## src/rtl/exc_sequencer.sv

```systemverilog
// rtl/exc_sequencer.sv - interrupt/undefined-instruction entry sequencer
// Freezes the front end, drains the back end, saves EPC into $k0 and redirects PC to the handler.
module exc_sequencer #(
   parameter logic [31:0] IRQ_VECTOR   = 32'h8000_0004,
   parameter logic [31:0] EXC_VECTOR   = 32'h8000_0008,
   parameter int          DRAIN_CYCLES = 3
) (
   input  logic        clk,
   input  logic        reset,
   input  logic        irq,
   input  logic        ui,
   input  logic [31:0] id_pc_plus4,
   input  logic        branch_pending,
   input  logic        eret,
   input  logic        wb_reg_write,
   output logic        stall,
   output logic        flush,
   output logic        k0_we,
   output logic [31:0] k0_wdata,
   output logic        pc_redirect,
   output logic [31:0] redirect_target,
   output logic        in_kernel,
   output logic [1:0]  exc_cause
);

   typedef enum logic [2:0] {
      S_IDLE,
      S_DRAIN,
      S_SAVE,
      S_REDIRECT,
      S_KERNEL
   } state_t;

   localparam logic [1:0] CAUSE_NONE = 2'b00;
   localparam logic [1:0] CAUSE_IRQ  = 2'b01;
   localparam logic [1:0] CAUSE_UI   = 2'b10;
   localparam logic [2:0] DRAIN_LOAD = 3'(DRAIN_CYCLES - 1);

   state_t      state_q, state_d;
   logic [2:0]  cnt_q, cnt_d;
   logic [31:0] epc_q, epc_d;
   logic [1:0]  cause_q, cause_d;

   always_ff @(posedge clk or posedge reset) begin
      if (reset) begin
         state_q <= S_IDLE;
         cnt_q   <= 3'd0;
         epc_q   <= 32'd0;
         cause_q <= CAUSE_NONE;
      end else begin
         state_q <= state_d;
         cnt_q   <= cnt_d;
         epc_q   <= epc_d;
         cause_q <= cause_d;
      end
   end

   always_comb begin
      state_d         = state_q;
      cnt_d           = cnt_q;
      epc_d           = epc_q;
      cause_d         = cause_q;
      stall           = 1'b0;
      flush           = 1'b0;
      k0_we           = 1'b0;
      k0_wdata        = 32'd0;
      pc_redirect     = 1'b0;
      redirect_target = 32'd0;
      in_kernel       = 1'b0;

      case (state_q)
         S_IDLE: begin
            // ui always wins; irq is only taken when no branch resolves in ID
            if (ui) begin
               cause_d = CAUSE_UI;
               epc_d   = id_pc_plus4;
               cnt_d   = DRAIN_LOAD;
               state_d = S_DRAIN;
            end else if (irq && !branch_pending) begin
               cause_d = CAUSE_IRQ;
               epc_d   = id_pc_plus4 - 32'd4;
               cnt_d   = DRAIN_LOAD;
               state_d = S_DRAIN;
            end
         end
         S_DRAIN: begin
            stall = 1'b1;
            flush = (cnt_q == DRAIN_LOAD);
            if (cnt_q == 3'd0) begin
               state_d = S_SAVE;
            end else begin
               cnt_d = cnt_q - 3'd1;
            end
         end
         S_SAVE: begin
            stall = 1'b1;
            // the $k0 port must never collide with a WB write
            if (!wb_reg_write) begin
               k0_we    = 1'b1;
               k0_wdata = epc_q;
               state_d  = S_REDIRECT;
            end
         end
         S_REDIRECT: begin
            stall           = 1'b1;
            pc_redirect     = 1'b1;
            redirect_target = (cause_q == CAUSE_UI) ? EXC_VECTOR : IRQ_VECTOR;
            state_d         = S_KERNEL;
         end
         S_KERNEL: begin
            in_kernel = 1'b1;
            if (eret) begin
               cause_d = CAUSE_NONE;
               epc_d   = 32'd0;
               state_d = S_IDLE;
            end
         end
         default: begin
            state_d = S_IDLE;
         end
      endcase
   end

   assign exc_cause = cause_q;

endmodule

```

## config.mk

```make
export PLATFORM = ihp-sg13g2
export DESIGN_NAME = exc_sequencer
export DESIGN_NICKNAME = d
export VERILOG_FILES = /design/src/rtl/exc_sequencer.sv
export SDC_FILE = /design/constraint.sdc
export NUM_CORES = 1
export LEC_CHECK = 0
export ABC_AREA = 1
export BUFFER_PORTS_ARGS = -buffer_cell sg13g2_buf_2
export CORE_ASPECT_RATIO = 1.1
export CORE_MARGIN = 18
export CORE_UTILIZATION = 51
export DETAILED_ROUTE_END_ITERATION = 8
export PLACE_DENSITY = 0.87
export SLEW_MARGIN = 15
export SYNTH_ARGS = -nofsm -noshare
export SYNTH_HDL_FRONTEND = slang
export SYNTH_SLANG_ARGS = --single-unit
```

## constraint.sdc

```tcl
create_clock -name clk -period 1.4 [get_ports clk]
set_input_delay 0.21 -clock clk [delete_from_list [all_inputs] [get_ports clk]]
set_output_delay 0.21 -clock clk [all_outputs]
set_load 0.03 [all_outputs]
```

==> results of run 1 <==
-- timing repair --
action                     4_1_cts  5_1_grt
setup endpoints to repair       32       46
gates resized for setup         13       21
setup buffers                    0        7
pin swaps                        0        3
-- routing by layer --
layer / vias to the layer above / wire (µm) / track usage, %
Metal1: 1349 / - / -
Metal2: 1104 / 5460 / 21.9
Metal3: 64 / 4760 / 13.4
Metal4: 0 / 393 / 0.256
Metal5: - / 0 / 0
-- cells by family after synthesis --
kind of cell / count (synthesis)
simple gates: 164
xor+xnor: 4
other cells: 1
flops: 40
compound gates: 60
buf+inv: 105
-- power by group through the flow --
stage	clock, µW	combinational, µW	sequential, µW
after floorplan	0	1040	2340
after global placement	0	1400	2340
after detailed placement	0	1450	2350
after CTS	504	1480	2330
after global routing	552	1760	2360
final	492	1600	2330
-- worst min-delay path by stage --
stage          depth (start not counted)      startpoint       end  slack [ps]
2_1_floorplan                          1        cnt_q[2]  cnt_q[2]         260
3_3_place_gp                           1        cnt_q[2]  cnt_q[2]         270
3_5_place_dp                           1        cnt_q[2]  cnt_q[2]         270
4_1_cts                                3  id_pc_plus4[1]  epc_q[1]         140
5_1_grt                                3  id_pc_plus4[1]  epc_q[1]         130
6_report                               3  id_pc_plus4[1]  epc_q[1]         150
-- critical path: cells and delay by family, from the launching register on --
family                 cells  cell delay, ps
buffers and inverters      5             400
AND/OR/NAND/NOR            4             320
flip-flops                 1             190
-- cell type report --
type | count | area, µm²
fill | 463 | 3160
multi-input combinational | 228 | 2010
sequential | 40 | 1960
timing repair buffer | 108 | 1000
inverter | 66 | 394
tie | 29 | 210
clock buffer | 9 | 131
-- flip-flops by register name, indices dropped and copies added (netlist names) --
name,count
state_q,3
cnt_q,3
exc_cause,2
epc_q,32
-- layout by cell type (no fill, tap or decap) --
| cell type | count |
|---|---|
| nand2_2 | 5 |
| and2_1 | 3 |
| nor2_2 | 12 |
| o21ai_1 | 45 |
| buf_2 | 82 |
| nor2b_2 | 5 |
| buf_1 | 20 |
| nand2_1 | 60 |
| a22oi_1 | 2 |
| dfrbpq_2 | 1 |
| nor3_1 | 6 |
| a21o_1 | 4 |
| tielo | 29 |
| xnor2_1 | 4 |
| or2_1 | 1 |
| buf_8 | 3 |
| inv_8 | 1 |
| inv_1 | 57 |
| nand4_1 | 5 |
| nor3_2 | 1 |
| nand2b_1 | 3 |
| and3_1 | 1 |
| buf_4 | 12 |
| nor2_1 | 38 |
| nand3_1 | 11 |
| nand3b_1 | 3 |
| inv_4 | 2 |
| a21oi_1 | 9 |
| nor2b_1 | 8 |
| nor4_1 | 2 |
| dfrbpq_1 | 39 |
| inv_2 | 6 |
-- stage by stage --
stage                     instances  setup TNS, ps  hold slack, ps
after global routing            480           -245             134
after detailed placement        464          -65.1             273
after floorplan                 402              0             260
final                           480              0             149
after global placement          464          -8.08             269
after CTS                       473              0             135
==> run metrics, run 1 <==
Worst Setup EP=k0_wdata[26]; # H-tree levels=3; Via density=5.24; Final Skew=3.28 ps; maximum clock path buffer count=2; GRT Overall Usage=8.60%; xor/xnor share of the synthesized area=1.26%; worst-path cell chain=inv_1 -> nand2_2 -> nor2_2 -> inv_2 -> nor2_2 -> inv_4 -> buf_8 -> nor2b_1 -> buf_2; Worst Tran Pin Value=255 ps; CP max stage cell=dfrbpq_2; RR Endpoint=epc_q[10]; TritonCTS clock tree=done; dpl cell area=5400 µm²; Synth Register Bits=40; flop2flop setup slack=120 ps; Worst Path Arrival=1130 ps; initial DRC count=196; fin nets=521; cell internal pwr=3020 µW; VDD IR max=0.00848 V; WS Path Type=reg2out; Reg-to-Reg Start=state_q[2]; hpwl dp=8700 µm; leading area contributor after synthesis=dfrbpq_1; period utilization=95.9%; antenna-violating nets left=0; synth top area cells=dfrbpq_1 (42%), nand2_1 (9.8%), o21ai_1 (8.9%), nor2_1 (7.6%), inv_1 (7.2%); critical path required time=1190 ps; PortBufs=80; final hold vios=0; clock sink total=40; Core Region=8870 µm²; # rows=26; Top Ports=110; simple-gate area share of the yosys netlist=29.0%; clock transition at the registers of the reported paths=40 ps; Logic pwr share=36.1%; cells after synthesis=374; Final min period=1340 ps; die footprint=17200 µm²; # setup viols final=0; vias in the first global route=2589; # hold bufs at CTS=0; most numerous cell in the Yosys netlist=nand2_1; Ys Warns=1; switching part of the total=31.7%; Clock Latency Late Sink=220 ps; Clk pwr share=11.1%; pins over their fanout limit=0; top-area cell type share of the netlist area=42.5%; Layout Cell Area excl Fill=5710 µm²; Layout area overhead=23.9%; routed len/inst=22.1 µm; Hold Path Class=in2reg; pin count of the biggest net entering global routing=9; Max-cap violations=0; sequential share of power=52.7%; RSZ-0062 raised after global routing=yes; Layout Utilization=64.4%; ys flop type=dfrbpq_1; most frequent CP cell=nor2_2; initial antenna violation count=0; slowest stage delay, CP=190 ps; Rel. slew slack=89.8%; Starting Density=52.0%; first-pass GRT wire length=16200 µm; fin. max-slew vios=0; antenna diode instance count=0; reg2reg path depth=10; switching power=1400 µW; tap cells=0; overall routed net length=10600 µm; RD Place Congestion=0.565; sequential-to-total area share from yosys stat=42.5%; dpl ws=-19.1 ps; Synth cell types=30; status=completed; crit start category=flop; critical path capture point type=output pin; largest family of logic cells by synthesized area=simple AND/OR/NAND/NOR gates; Fmax achieved=0.745 GHz; clock root cell=buf_4; Lkg Pwr=0.230 µW; mux contribution to synthesized area=0%; CTS Buf Count=9; gr ovfl total=0; DR pass1 iterations=4; final worst slack=57.7 ps; Vias=2517; layout cell share with drive strength beyond 1=27.1%; pwr dens=774 nW/µm²; die height=136 µm; Worst Setup SP=state_q[2]; most frequent cells after synthesis=nand2_1 (62), inv_1 (61), nor2_1 (48), o21ai_1 (45), dfrbpq_1 (40); largest fanout on the critical path=8; complex-gate fraction of the synthesized area=12.2%; Pwr Total=4420 µW; cell area after synthesis=4610 µm²; # DRC=0; chip width=127 µm; Synth Area per Inst=12.3 µm²
Note: power is estimated with default switching activity, not from simulation.
==> run 2: changes to the inputs <==
Settings changed: CELL_PAD_IN_SITES_DETAIL_PLACEMENT from default to 0, CELL_PAD_IN_SITES_GLOBAL_PLACEMENT from default to 1, CORE_UTILIZATION 51 to 37.
==> run 2 against run 1 <==
Sequential cell count unchanged. Count of clock-buffer cells in the layout unchanged. Fmax about the same. Utilization down 14 points. Sequential share of layout area down 2.1 points. Non-clock buffer count up 14. Global-route usage down 1.7 points. Critical path depth unchanged. Combinational power up 9%. Register-to-register slack better by 50 ps. Clock power about the same. Largest cell class unchanged.
==> run metrics, run 2 (same netlist as run 1, synthesis figures left out) <==
maximum clock path buffer count=2 (unchanged); Starting Density=38.3% (-14 points); Via density=5.14 (-1.9%); crit start category=flop; Max-cap violations=0 (unchanged); Worst Path Arrival=1130 ps (about the same); Logic pwr share=38.2% (+2.1 points); Clock Latency Late Sink=230 ps (about the same); Final min period=1340 ps (-0.861 ps); RSZ-0062 raised after global routing=yes; sequential share of power=51.0% (-1.7 points); pin count of the biggest net entering global routing=9 (unchanged); Fmax achieved=0.745 GHz (about the same); DR pass1 iterations=4 (unchanged); Layout area overhead=32.1%; Core Region=12000 µm² (+36%); switching power=1440 µW (+2.7%); VDD IR max=0.0258 V (+200%); # H-tree levels=3 (unchanged); initial DRC count=121 (-38%); critical path capture point type=output pin; die height=153 µm (+13%); overall routed net length=11300 µm (+6.4%); commonest non-fill, non-tap cell in the layout=buf_2; WS Path Type=reg2out; largest fanout on the critical path=8 (unchanged); # setup viols final=0 (unchanged); RD Place Congestion=0.546 (-3.4%); pins over their fanout limit=0 (unchanged); Lkg Pwr=0.398 µW (+73%); final hold vios=0 (unchanged); first-pass GRT wire length=16600 µm (+2.4%); CTS Buf Count=9 (unchanged); Worst Tran Pin Value=233 ps (-22.0 ps); switching part of the total=31.4% (-0.28 points); largest registers=epc_q x32, cnt_q x3, state_q x3; Clk pwr share=10.8% (-0.3 points); hpwl dp=9110 µm (+4.8%); pwr dens=752 nW/µm² (-2.8%); most frequent cells in the layout=buf_2 (71), nand2_1 (61), inv_1 (57), o21ai_1 (45), dfrbpq_1 (38); Pwr Total=4580 µW (+3.6%); Top Ports=110 (unchanged); Setup TNS Final=0 ps (unchanged); # rows=30 (+15%); vias in the first global route=2657 (+2.6%); CP max stage cell=dfrbpq_2; TritonCTS clock tree=done; clock sink total=40 (unchanged); routed len/inst=22.9 µm (+3.4%); flop2flop setup slack=170 ps (+50 ps); fin. max-slew vios=0 (unchanged); chip width=142 µm (+12%); slowest stage delay, CP=200 ps (about the same); Rel. slew slack=90.7% (+0.88 points); period utilization=95.8% (about the same); tap cells=0 (unchanged); status=completed; Reg-to-Reg Start=state_q[0]; PortBufs=80 (unchanged); max reg flops=32 (unchanged); Final Skew=6.28 ps (+3.00 ps); cell internal pwr=3140 µW (+4.1%); antenna-violating nets left=0 (unchanged); Vias=2541 (+0.95%); Hold Path Class=in2reg; RR Endpoint=epc_q[19]; reg2reg path depth=9 (-1); Worst Setup SP=state_q[2]; critical path required time=1190 ps (about the same); gr ovfl total=0 (unchanged); initial antenna violation count=0 (unchanged); fin nets=535 (+2.7%); Worst Hold Depth=3 (unchanged); # DRC=0 (unchanged); worst-path cell chain=inv_4 -> nand2_2 -> nor2_2 -> inv_2 -> nor2_2 -> inv_4 -> buf_1 -> nor2_1 -> buf_2; clock root cell=buf_4; clock transition at the registers of the reported paths=40 ps (about the same); antenna diode instance count=0 (unchanged); Worst Setup EP=k0_wdata[2]; layout cell share with drive strength beyond 1=30.2% (+3.1 points); die footprint=21800 µm² (+27%); Largest Register=epc_q; GRT Overall Usage=6.89% (-1.7 points)
run 2: cell count changes in the layout (fill, tap and decap cells not counted), moves of 7 or more:
cell    change
buf_2      -11
nor2_2      +9
nor2_1      -9
buf_8       +7
buf_4       +7
buf_1       +9
run 2: timing repair:
action	4_1_cts	5_1_grt
resized for setup	12	62
endpoints found under the setup margin	32	33
hold buffers	0	0
setup buffers	5	9
pin swaps	1	3
run 2: how the worst min path moves through the flow:
stage / start / end / slack [ps]
finish: id_pc_plus4[1] / epc_q[1] / 160
global route: eret / state_q[2] / 130
CTS: eret / state_q[2] / 140
detailed placement: cnt_q[2] / cnt_q[2] / 280
global placement: cnt_q[2] / cnt_q[2] / 270
floorplan: cnt_q[2] / cnt_q[2] / 260
run 2: through the flow:
step | setup slack, ps | cells | hold slack [ps] | area [µm²] | utilization [%]
floorplan | 16.7 | 402 | 260 | 4820 | -
global placement | 3.19 | 472 | 271 | 5480 | 45.6
detailed placement | -27.0 | 472 | 275 | 5480 | 45.6
CTS | -13.9 | 486 | 143 | 5690 | 47.3
global route | -37.5 | 494 | 132 | 6090 | 50.6
finish | 58.6 | 494 | 155 | 6090 | 50.6
run 2: area by class of cell:
class                           count  area, µm²
Inverter                           66        401
Clock buffer                        9        131
Timing Repair Buffer              122       1330
Tie cell                           29        210
Fill cell                         766       5940
Sequential cell                    40       1960
Multi-Input combinational cell    228       2060
run 2: power groups by stage:
stage               clock network, µW  logic (µW)  registers, µW
CTS                               505        1520           2330
floorplan                           0        1040           2340
finish                            493        1750           2340
detailed placement                  0        1470           2350
global route                      552        1930           2370
global placement                    0        1440           2340
run 2: worst max-delay path: cells and delay by family, from the launching register on:
kind	cells	cell delay (ps)
buf+inv	5	420
flops	1	200
simple gates	4	300
run 2: layer usage:
layer | vias to the layer above | global-route usage (%) | share of wire, % | wire [µm]
Metal2 | 1113 | 16.3 | 51 | 5730
Metal1 | 1377 | - | - | -
Metal3 | 51 | 11.4 | 46 | 5220
Metal5 | - | 0 | 0 | 0
Metal4 | 0 | 0.311 | 3.0 | 335
==> run 3: changes to the inputs <==
Settings changed: CTS_CLUSTER_SIZE from default to 8.
Clock period 1.4 ns to 1.3 ns, I/O delays scaled along.
==> run 3 against run 2 <==
The run now ends with setup timing unresolved. Routed wire length grew 1.8%. Combinational power grew 11%. Sequential share of layout area shrank 0.94 points. Utilization grew 1.5 points. Total power grew 9.0%. Clock power grew 8.1%. Critical path depth is the same.
==> run metrics, run 3 (same netlist as run 1, synthesis figures left out) <==
status=finished with violations; violated checks=setup timing; Layout area overhead=36.1%; Hold Path Class=in2reg; FF+latch area=1960 µm² (unchanged); WS Path Type=reg2out; layout cell share with drive strength beyond 1=29.8% (-0.36 points); maximum clock path buffer count=2 (unchanged); overall routed net length=11500 µm (+1.8%); routed len/inst=23.0 µm (+0.55%); fillers=748 (-2.3%); # H-tree levels=3 (unchanged); Final min period=1310 ps; Metal3 WL=5240 µm (+0.23%); most frequent CP cell=nor2_2; Largest Register=epc_q; max reg flops=32 (unchanged); pwr dens=796 nW/µm² (+5.9%); TritonCTS clock tree=done; Worst Hold Depth=2 (-1); DR WL Metal4=192 µm (-43%); Worst Path Arrival=1110 ps (-20 ps); Max-cap violations=0 (unchanged); # hold bufs at CTS=0 (unchanged); crit start category=flop; reg2reg path depth=10 (+1); # rows=30 (unchanged); hpwl dp=9320 µm (+2.3%); DR pass1 iterations=4 (unchanged); initial antenna violation count=0 (unchanged); dpl ws=-27.3 ps (-0.304 ps); PortBufs=80 (unchanged); initial DRC count=193 (+60%); antenna diode instance count=0 (unchanged); Rel. slew slack=90.7% (about the same); critical path capture point type=output pin; Core Region=12000 µm² (unchanged); final worst slack=-9.41 ps (-68.0 ps); RSZ-0062 raised after global routing=yes; final hold vios=0 (unchanged); # setup viols final=3 (+3); chip width=142 µm (unchanged); Via density=5.10 (-0.81%); period utilization=101%; GRT Overall Usage=7.07% (+0.18 points); slowest stage delay, CP=210 ps (about the same); clock root cell=buf_4; most frequent cells in the layout=buf_2 (67), nand2_1 (61), inv_1 (56), o21ai_1 (45), dfrbpq_1 (38); first-pass GRT wire length=17000 µm (+2.9%); RD Place Congestion=0.547 (+0.22%); CTS Buf Count=9 (unchanged); Lkg Pwr=0.390 µW (-2.0%); Vias=2551 (+0.39%); gr ovfl total=0 (unchanged); fin cells=500 (+1.2%); Worst Tran Pin Value=234 ps (+0.798 ps); die footprint=21800 µm² (unchanged); antenna-violating nets left=0 (unchanged); Layout Utilization=52.2% (+1.5 points); Top Ports=110 (unchanged); CP max stage cell=dfrbpq_2; vias in the first global route=2679 (+0.83%); Final Skew=6.41 ps (+0.130 ps); Fmax achieved=0.764 GHz; pins over their fanout limit=0 (unchanged); VDD IR max=0.0109 V (-58%); critical path required time=1110 ps (-80 ps); largest registers=epc_q x32, cnt_q x3, state_q x3; pin count of the biggest net entering global routing=9 (unchanged); tap cells=0 (unchanged); Starting Density=38.3% (unchanged); worst-path cell chain=inv_1 -> nor2_2 -> inv_2 -> nor2_2 -> inv_4 -> buf_8 -> buf_16 -> nor2b_1 -> buf_2; Post-Place Cells=482 (+2.1%); WL Metal2=6060 µm (+5.8%); die height=153 µm (unchanged); commonest non-fill, non-tap cell in the layout=buf_2; fin nets=541 (+1.1%); Clock Latency Late Sink=230 ps (about the same); largest fanout on the critical path=8 (unchanged); fin. max-slew vios=0 (unchanged); clock sink total=40 (unchanged); # DRC=0 (unchanged); area of the multi-input gates=2060 µm² (-0.18%); clock transition at the registers of the reported paths=40 ps (about the same)
-- run 3: cell count changes in the layout (fill, tap and decap cells not counted), moves of 2 or more --
| cell | before | now |
|---|---|---|
| nor2b_1 | 3 | 5 |
| inv_2 | 4 | 6 |
| buf_2 | 71 | 67 |
| nor3_2 | 1 | 3 |
| nor2_1 | 29 | 32 |
| buf_4 | 19 | 13 |
| buf_8 | 10 | 22 |
| nor2_2 | 21 | 18 |
| buf_1 | 29 | 33 |
| nor2b_2 | 10 | 8 |
| nor3_1 | 6 | 4 |
-- run 3: area by class of cell --
type	count	share of cell area (%)
tie	29	3.35
clock buffer	9	2.08
sequential	40	31.3
inverter	66	6.36
timing repair buffer	128	24.1
multi-input combinational	228	32.8
-- run 3: metrics by stage --
stage | cell area (µm²) | setup TNS (ps) | total power (µW) | hold slack [ps]
floorplan | 4820 | -2040 | 3640 | 260
global placement | 5600 | 0 | 4120 | 269
detailed placement | 5600 | -172 | 4160 | 274
CTS | 5940 | -58.1 | 4850 | 114
global route | 6280 | -1840 | 5300 | 111
finish | 6280 | -16.4 | 4990 | 137
-- run 3: per-layer routing --
layer   share of wire (%)  track usage, %
Metal2                 53            16.8
Metal5                  0               0
Metal4                1.7               0
Metal3                 46            11.9
-- run 3: power by group --
part	total, µW	switching [µW]	internal, µW
clock	533	279	254
sequential	2520	130	2390
combinational	1940	1160	781
total	4990	1570	3420
-- run 3: final timing paths --
check / slack, ps / from / endpoint
hold reg to reg: 290 / cnt_q[2] / cnt_q[2]
min in group asynchronous: 330 / reset / epc_q[9]
setup / recovery: -9 / state_q[1] / k0_wdata[20]
max in group asynchronous: 660 / reset / state_q[2]
setup reg to reg: 120 / state_q[0] / epc_q[10]
hold / removal: 140 / eret / state_q[2]
-- run 3: critical path, delay by kind of cell, from the launching register on --
kind	cells	cell delay [ps]
flops	1	210
simple gates	3	220
buf+inv	6	460
-- run 3: repair_timing --
action	in CTS	in global routing
setup buffers	8	2
gates resized for setup	26	54
pin swaps	3	4
cloned	0	0
endpoints found under the setup margin	32	36
